## src/rtl/uart_rx_core.sv

```systemverilog
// UART receive core: oversampled start/data/parity/stop de-serialiser with error flags.
// Define RX_MAJORITY_VOTE_EN for 2-of-3 majority sampling around the bit centre.
module uart_rx_core #(
  parameter int DATA_WIDTH = 8,
  parameter int PRSC_WIDTH = 6
) (
  input  logic                  CLK,
  input  logic                  RST,
  input  logic                  RX_IN,
  input  logic                  PAR_EN,
  input  logic                  PAR_TYP,
  input  logic [PRSC_WIDTH-1:0] Prescale,
  output logic [DATA_WIDTH-1:0] P_DATA,
  output logic                  data_valid,
  output logic                  par_err,
  output logic                  stp_err,
  output logic                  busy
);

  localparam int BW = $clog2(DATA_WIDTH + 1);

  typedef enum logic [2:0] {IDLE, START, DATA, PARITY, STOP} state_t;

  state_t                  state, state_next;
  logic [PRSC_WIDTH-1:0]   edge_cnt;
  logic [BW-1:0]           bit_cnt;
  logic [DATA_WIDTH-1:0]   shift;
  logic [PRSC_WIDTH-1:0]   ticks, half, last_tick, samp_pt;
  logic                    samp_tick, end_tick, exit_tick, bit_val;

  // Unsupported prescale values fall back to 8 ticks per bit.
  always_comb begin
    ticks = PRSC_WIDTH'(8);
    if (Prescale == PRSC_WIDTH'(16)) ticks = PRSC_WIDTH'(16);
    if (Prescale == PRSC_WIDTH'(32)) ticks = PRSC_WIDTH'(32);
  end

  assign half      = ticks >> 1;
  assign last_tick = ticks - PRSC_WIDTH'(1);

`ifdef RX_MAJORITY_VOTE_EN
  logic s_early, s_mid;

  always_ff @(posedge CLK or negedge RST) begin
    if (!RST) begin
      s_early <= 1'b1;
      s_mid   <= 1'b1;
    end else begin
      if (edge_cnt == half - PRSC_WIDTH'(1)) s_early <= RX_IN;
      if (edge_cnt == half)                  s_mid   <= RX_IN;
    end
  end

  // Third sample is taken live at S+1, where all bit actions happen.
  assign samp_pt = half + PRSC_WIDTH'(1);
  assign bit_val = (s_early & s_mid) | (s_early & RX_IN) | (s_mid & RX_IN);
`else
  assign samp_pt = half;
  assign bit_val = RX_IN;
`endif

  assign samp_tick = (edge_cnt == samp_pt);
  assign end_tick  = (edge_cnt == last_tick);
  assign exit_tick = (edge_cnt == samp_pt + PRSC_WIDTH'(1));

  always_comb begin
    state_next = state;
    busy       = (state != IDLE);
    case (state)
      IDLE:   if (!RX_IN) state_next = START;
      START:  begin
        if (samp_tick && bit_val) state_next = IDLE;
        else if (end_tick)        state_next = DATA;
      end
      DATA:   if (end_tick && bit_cnt == BW'(DATA_WIDTH - 1))
                state_next = PAR_EN ? PARITY : STOP;
      PARITY: if (end_tick) state_next = STOP;
      // Leave early so the rest of the stop bit is spent watching for a new start edge.
      STOP:   if (exit_tick) state_next = IDLE;
      default: state_next = IDLE;
    endcase
  end

  always_ff @(posedge CLK or negedge RST) begin
    if (!RST) begin
      state      <= IDLE;
      edge_cnt   <= '0;
      bit_cnt    <= '0;
      shift      <= '0;
      P_DATA     <= '0;
      data_valid <= 1'b0;
      par_err    <= 1'b0;
      stp_err    <= 1'b0;
    end else begin
      state      <= state_next;
      data_valid <= 1'b0;

      if (state == IDLE || state_next == IDLE || end_tick) edge_cnt <= '0;
      else                                                 edge_cnt <= edge_cnt + PRSC_WIDTH'(1);

      if (state != DATA) bit_cnt <= '0;
      else if (end_tick) bit_cnt <= bit_cnt + BW'(1);

      if (state == DATA && samp_tick) shift <= {bit_val, shift[DATA_WIDTH-1:1]};

      if (state == IDLE && !RX_IN) begin
        par_err <= 1'b0;
        stp_err <= 1'b0;
      end

      if (state == PARITY && samp_tick)
        par_err <= (bit_val != (^shift ^ PAR_TYP));

      if (state == STOP && samp_tick) begin
        stp_err <= ~bit_val;
        if (bit_val && !par_err) begin
          P_DATA     <= shift;
          data_valid <= 1'b1;
        end
      end
    end
  end

endmodule

```

## config.mk

```make
export PLATFORM = ihp-sg13g2
export DESIGN_NAME = uart_rx_core
export DESIGN_NICKNAME = d
export VERILOG_FILES = /design/src/rtl/uart_rx_core.sv
export SDC_FILE = /design/constraint.sdc
export NUM_CORES = 1
export LEC_CHECK = 0
export BUFFER_PORTS_ARGS = -buffer_cell sg13g2_buf_2
export CAP_MARGIN = 20
export CELL_PAD_IN_SITES_DETAIL_PLACEMENT = 1
export CELL_PAD_IN_SITES_GLOBAL_PLACEMENT = 1
export CORE_MARGIN = 22
export CORE_UTILIZATION = 28
export DETAILED_ROUTE_END_ITERATION = 10
export PLACE_DENSITY_LB_ADDON = 0.1
export SYNTH_ARGS = -nofsm -noshare
export SYNTH_HDL_FRONTEND = slang
export SYNTH_SLANG_ARGS = --single-unit
```

## constraint.sdc

```tcl
create_clock -name CLK -period 1.54 [get_ports CLK]
set_input_delay 0.308 -clock CLK [delete_from_list [all_inputs] [get_ports CLK]]
set_output_delay 0.308 -clock CLK [all_outputs]
set_load 0.005 [all_outputs]
```

==> key figures, run 1 <==
Power
  – Fraction of power spent switching nets: 23.34%
  – Power consumption: 2.158 mW
  – Gate power share: 18.0%
  – Internal portion of total power: 1.654 mW
  – Switching power summed over all nets: 503.6 uW
  – IR drop worst, VDD: 0.004059 V
  – Share of total power in sequential cells: 62.8%
  – Power Dens Cells: 637.4 nW/um^2
  – Proportion of power drawn by the clock network: 19.2%
  – Leakage dissipation: 440.4 nW

Yosys
  – Mean area per synthesized cell: 19.13 um^2
  – Sequential cell area fraction in the yosys report: 52.88%
  – Number of standard cells after synthesis: 155
  – Primary flip-flop cell chosen by synthesis mapping: dfrbpq_1
  – Post-synthesis cell type with the largest combined area: dfrbpq_1
  – Biggest area contributors in the synthesized netlist: dfrbpq_1 (53%), mux2_1 (10%), xnor2_1 (6.9%)
  – Number of library cell types mapped by synthesis: 31
  – Post-synth top area share: 52.88%
  – Cell Area, Synth: 2965 um^2
  – Flip-flop and latch count after synthesis: 32
  – Syn Nets: 166
  – Warning count from the yosys run: 1

Routing
  – Detail Route Antenna Nets: 0
  – Final routed wirelength across all metal layers: 5468 um
  – Router iterations before antenna repair: 4
  – Drt via density: 6.163
  – Via count of the routed design: 1,208
  – DRC marker count from the first detailed-route iteration: 74
  – Drc violations: 0
  – Wirelength per Cell: 27.90 um

Clock tree
  – Number of buffers added by the clock tree synthesis step: 9
  – Maximum buffer depth of the clock tree: 2
  – Clock root buffer master: buf_4
  – Clock net sink count: 32
  – Post-CTS clock slew at the launch and capture registers of the worst setup and hold paths: 0.04 ns
  – Total of hold buffers inserted after clock tree synthesis: 0
  – Clock latency of the later-clocked register in the worst-skew pair: 0.23 ns
  – Clock H-tree levels: 3
  – Clock tree from TritonCTS: done

Layout
  – Area growth syn-to-layout: 14.20%
  – Top library cells by usage in the layout, fill and taps aside: dfrbpq_1 (32), buf_2 (22), nor2_1 (18)
  – Antenna fix cells: 0
  – # nets final: 209
  – Final core utilization: 32.29%
  – Filler Cell Count: 751
  – Fraction of layout cells with a size suffix above 1: 21.94%
  – Commonest non-fill, non-tap cell in the layout: dfrbpq_1
  – Non-filler cells, final: 196

Timing
  – Final period util: 86.55%
  – Setup tns final: 0 ns
  – Slack of the critical path: 0.2072 ns
  – Min Clock Period, post-route: 1.333 ns
  – Max-fanout violation count: 0
  – Final worst clock skew: 0.005434 ns
  – Fmax: 750.3 MHz
  – Max Transition Viols Final: 0
  – Total setup violations reported at the end of the flow: 0
  – Transition time at the pin with the least slew margin: 0.2227 ns
  – Slew headroom: 91.12%
  – RSZ-0062 raised after global routing: false
  – Total count of hold-check failures in the final report: 0

Setup path
  – Critical path arrival: 1.44 ns
  – Kind of start point of the critical path: flop
  – Beginning of the worst register-to-register path: edge_cnt[4]
  – Register-to-register path setup slack: 0.21 ns
  – Required @ worst endpoint: 1.65 ns
  – Highest fanout seen on the critical path: 8
  – Crit path capture type: flop
  – Launching instance or port of the critical path: edge_cnt[4]
  – Worst Setup Path Type: reg -> reg

Min path
  – Type of the most critical hold path: in -> async

Placement
  – Pre-CTS setup slack: -0.02031 ns
  – DP HPWL: 4174 um
  – Weighted congestion reported at the end of routability-driven placement: 0.5153
  – Count of placed standard cells including taps: 187
  – Port buffer count: 22

Floorplan
  – Die boundary width: 146.9 um
  – Tapcells: 0
  – Initial cell density of the core: 28.28%
  – Total core area: 10,480 um^2
  – IO Count: 23
  – Vert. Die Dim: 146.9 um
  – Number of core rows: 27
  – Total Die Area: 21,580 um^2

Global route
  – GRT overflow: 0
  – Antenna violations before repair: 0
  – Total track usage: 3.845%
  – Via count of the first global-routing pass: 1,367
  – Largest net degree at the start of global routing: 9
  – Wire length of the first global-routing pass: 8812 um

Outcome
  – Result of the run: finished clean

Flow run
  – Number of max-capacitance violations reported: 0
## cells in the mapped netlist (2+ instances only)
library cell,number
and2_1,3
and4_1,3
buf_4,2
dfrbpq_1,32
inv_1,8
mux2_1,17
nand2_1,7
nand3_1,5
nand4_1,5
nor2_1,18
nor2b_1,4
nor3_1,5
nor4_1,2
nor4_2,2
o21ai_1,10
xnor2_1,14
xor2_1,4
## power groups by stage
stage	clock, mW	combinational [mW]	sequential, mW
detailed placement	0	0.397	1.37
CTS	0.430	0.395	1.36
global placement	0	0.391	1.37
global route	0.464	0.445	1.37
finish	0.414	0.389	1.35
floorplan	0	0.293	1.33
## worst paths after layout
| kind | endpoint | depth (start not counted) |
|---|---|---|
| min in group CLK | state[2] | 2 |
| hold / removal | shift[2] | 1 |
| setup reg to reg | P_DATA[6] | 7 |
| max in group asynchronous | bit_cnt[3] | 2 |
| hold reg to reg | state[2] | 2 |
| setup / recovery | P_DATA[6] | 7 |
## layer usage
metal	GRT usage, %	vias to the layer above	routed length [um]
Metal2	10.13	554	3078
Metal4	0	0	34
Metal5	0	-	0
Metal3	5.787	6	2355
Metal1	-	648	-
## flip-flops by register name, indices dropped and copies added, names as in the netlist
register / count
P_DATA: 8
data_valid: 1
state: 3
edge_cnt: 6
bit_cnt: 4
par_err: 1
shift: 8
stp_err: 1
## cells by family (layout without fill, tap and decap cells)
kind of cell    count (synthesis)  count (layout)  synth area share, %
flops                          32              32                52.88
xor+xnor                       18              18                8.813
mux                            17              17                10.40
simple gates                   63              63                20.56
compound gates                 14              14                4.650
buf+inv                        11              52                2.693
## layout make-up
class                   instances  area, um^2  share of cell area [%]
clock buffers                   9       130.6                   3.859
inverters                       8       43.55                   1.286
multi-input cells             112        1319                   38.96
repair buffers                 35       324.8                   9.593
flip-flops and latches         32        1568                   46.30
## metrics by stage
stage               instance area [um^2]  hold slack [ns]
detailed placement                  3253           0.3100
global placement                    3253           0.3083
CTS                                 3384           0.2983
finish                              3386           0.2965
global route                        3386           0.2919
floorplan                           2965           0.2896
## critical path, cell delays in order (launching register included)
cell and delay (ns):
dfrbpq_1 0.24, inv_1 0.09, nor4_1 0.21, o21ai_1 0.14
a21oi_2 0.12, nand4_1 0.14, buf_4 0.14, mux2_1 0.15
## repair_timing
item	4_1_cts	5_1_grt
setup endpoints to repair	0	1
resized for setup	0	1
setup buffers	0	0
Power figures use the tool's default switching activity.
==> run 2: changes to the inputs <==
--- a/config.mk
+++ b/config.mk
@@ -16,3 +16,4 @@
 export SYNTH_ARGS = -nofsm -noshare
 export SYNTH_HDL_FRONTEND = slang
 export SYNTH_SLANG_ARGS = --single-unit
+export TNS_END_PERCENT = 1
==> constraint.sdc (replaced) <==
create_clock -name CLK -period 1.2 [get_ports CLK]
set_input_delay 0.24 -clock CLK [delete_from_list [all_inputs] [get_ports CLK]]
set_output_delay 0.24 -clock CLK [all_outputs]
set_load 0.005 [all_outputs]
==> run 2 against run 1 <==
The run now ends with negative setup slack unresolved; global-route usage is essentially flat; worst setup slack worse by 0.25 ns; register-to-register slack got worse by 0.23 ns; cell area grew 8.3%; sequential share of layout area is 3.4 points lower; die area stayed put; sequential cell count unchanged; hold slack lost 0.057 ns; non-clock buffer count up 20; critical path type is now in -> reg; largest cell class unchanged.
==> key figures, run 2 (synthesis gave the netlist of run 1 again) <==
Global route
  – Total track usage: 3.841%
  – Global Route Metal3 Usage: 5.983%
  – Metal4 track utilization from global routing: 0%
  – Wire length of the first global-routing pass: 9072 um
  – Global-route track usage on Metal2: 9.844%
  – Largest net degree at the start of global routing: 9
  – Peak-usage layer in the global routing report: Metal2
  – Antenna violations before repair: 0
  – Via count of the first global-routing pass: 1,434
  – GRT overflow: 0

Routing
  – Via count of the routed design: 1,253
  – Router iterations before antenna repair: 4
  – Drt via density: 5.801
  – Wirelength per Cell: 25.91 um
  – Drc violations: 0
  – DRC marker count from the first detailed-route iteration: 52
  – Final routed wirelength across all metal layers: 5597 um
  – Detail Route Antenna Nets: 0

Layout
  – Final core utilization: 34.96%
  – Commonest non-fill, non-tap cell in the layout: dfrbpq_1
  – Fraction of layout cells with a size suffix above 1: 27.31%
  – Top library cells by usage in the layout, fill and taps aside: dfrbpq_1 (29), buf_1 (26), buf_2 (23)
  – Largest registers ranked by flip-flop count: P_DATA x8, shift x8, edge_cnt x6
  – Register cell area after layout: 1573 um^2
  – Post-Layout Inst Area: 3665 um^2
  – Filler Cell Count: 748
  – # nets final: 229
  – Area of the multi-input gates: 1375 um^2
  – Antenna fix cells: 0
  – Area growth syn-to-layout: 23.62%

Timing
  – Final period util: 103.5%
  – Total count of hold-check failures in the final report: 0
  – RSZ-0062 raised after global routing: true
  – Total setup violations reported at the end of the flow: 6
  – Max-fanout violation count: 0
  – Min Clock Period, post-route: 1.242 ns
  – Slack of the critical path: -0.04207 ns
  – Slew headroom: 90.50%
  – Transition time at the pin with the least slew margin: 0.2382 ns
  – Final worst clock skew: 0.006500 ns
  – Fmax: 805.1 MHz
  – Max Transition Viols Final: 0

Outcome
  – Violations in the final reports: negative setup slack
  – Result of the run: finished with violations

Setup path
  – Kind of start point of the critical path: input pin
  – Buffers plus inverters on the worst setup path: 1
  – Max incr delay on CP: 0.27 ns
  – Worst flop-to-flop path endpoint: edge_cnt[4]
  – Required @ worst endpoint: 1.30 ns
  – List of cells traversed by the critical path: buf_16, or4_2, nor4_2, o21ai_1, a21oi_2, a21o_1, and4_2, nor3_1
  – Register-to-register path setup slack: -0.02 ns
  – Crit-path slowest cell: or4_2
  – Critical path arrival: 1.34 ns
  – Beginning of the worst register-to-register path: edge_cnt[4]
  – Cell family contributing the most delay on the critical path: simple AND/OR/NAND/NOR gates
  – Highest fanout seen on the critical path: 6
  – Crit path capture type: flop
  – R2r worst-path depth: 8
  – Worst Setup Path Type: in -> reg
  – Critical path depth in cells: 8

Floorplan
  – Initial cell density of the core: 28.28%
  – Vert. Die Dim: 146.9 um
  – Total core area: 10,480 um^2
  – Tapcells: 0
  – Number of core rows: 27
  – IO Count: 23
  – Total Die Area: 21,580 um^2
  – Die boundary width: 146.9 um

Clock tree
  – Clock net sink count: 32
  – Post-CTS clock slew at the launch and capture registers of the worst setup and hold paths: 0.04 ns
  – Number of buffers added by the clock tree synthesis step: 9
  – Clock latency of the later-clocked register in the worst-skew pair: 0.22 ns
  – Clock H-tree levels: 3
  – Maximum buffer depth of the clock tree: 2
  – Clock root buffer master: buf_4
  – Clock tree from TritonCTS: done

Power
  – IR drop worst, VDD: 0.006867 V
  – Power Dens Cells: 792.1 nW/um^2
  – Leakage dissipation: 425.3 nW

Min path
  – Type of the most critical hold path: in -> async

Flow run
  – Number of max-capacitance violations reported: 0

Placement
  – Pre-CTS setup slack: -0.3111 ns
  – Placed standard-cell area: 3413 um^2
  – Weighted congestion reported at the end of routability-driven placement: 0.5154
  – DP HPWL: 4481 um
  – Port buffer count: 22
## run 2: worst register-to-register path, stage delays in order, from the launching register on
cell and delay (ns):
dfrbpq_2 0.21, buf_1 0.10, nor2_2 0.05, o21ai_1 0.04, and4_2 0.20, nor3_1 0.06
o21ai_1 0.11, and4_2 0.28, nor3_1 0.06
## run 2: worst max path at each step
| stage | startpoint | to |
|---|---|---|
| 3_3_place_gp | Prescale[2] | edge_cnt[3] |
| 2_1_floorplan | Prescale[2] | edge_cnt[3] |
| 3_5_place_dp | Prescale[2] | edge_cnt[3] |
| 4_1_cts | Prescale[3] | edge_cnt[3] |
| 5_1_grt | Prescale[2] | edge_cnt[4] |
| 6_report | Prescale[2] | edge_cnt[4] |
## run 2: repair_timing
item / in CTS / in global routing
hold buffers: 0 / 0
endpoints found under the hold margin: 0 / 0
endpoints found under the setup margin: 24 / 30
pin swaps: 4 / 4
gates resized for setup: 6 / 12
setup buffers: 0 / 0
## run 2: metal layers
| metal | vias up | share of wire [%] | wire (um) |
|---|---|---|---|
| Metal1 | 691 | - | - |
| Metal2 | 560 | 58 | 3241 |
| Metal3 | 2 | 42 | 2355 |
| Metal4 | 0 | 0 | 0 |
| Metal5 | - | 0 | 0 |
## run 2: through the flow
stage	hold slack (ns)	std cells	total power [mW]	setup TNS [ns]
3_5_place_dp	0.3094	207	2.360	-7.405
4_1_cts	0.2337	216	2.899	-0.2970
6_report	0.2399	216	2.903	-0.2186
5_1_grt	0.2314	216	3.065	-1.642
3_3_place_gp	0.3063	207	2.337	-5.957
2_1_floorplan	0.2896	155	2.088	-1.938
## run 2: final cells by class
class	count	share of cell area, %
Clock buffer	9	3.564
Inverter	8	1.188
Multi-Input combinational cell	112	37.52
Sequential cell	32	42.92
Timing Repair Buffer	55	14.80
## run 2: power breakdown
| group | switching (mW) | internal, mW |
|---|---|---|
| sequential | 0.0731 | 1.62 |
| combinational | 0.364 | 0.326 |
| clock | 0.242 | 0.274 |
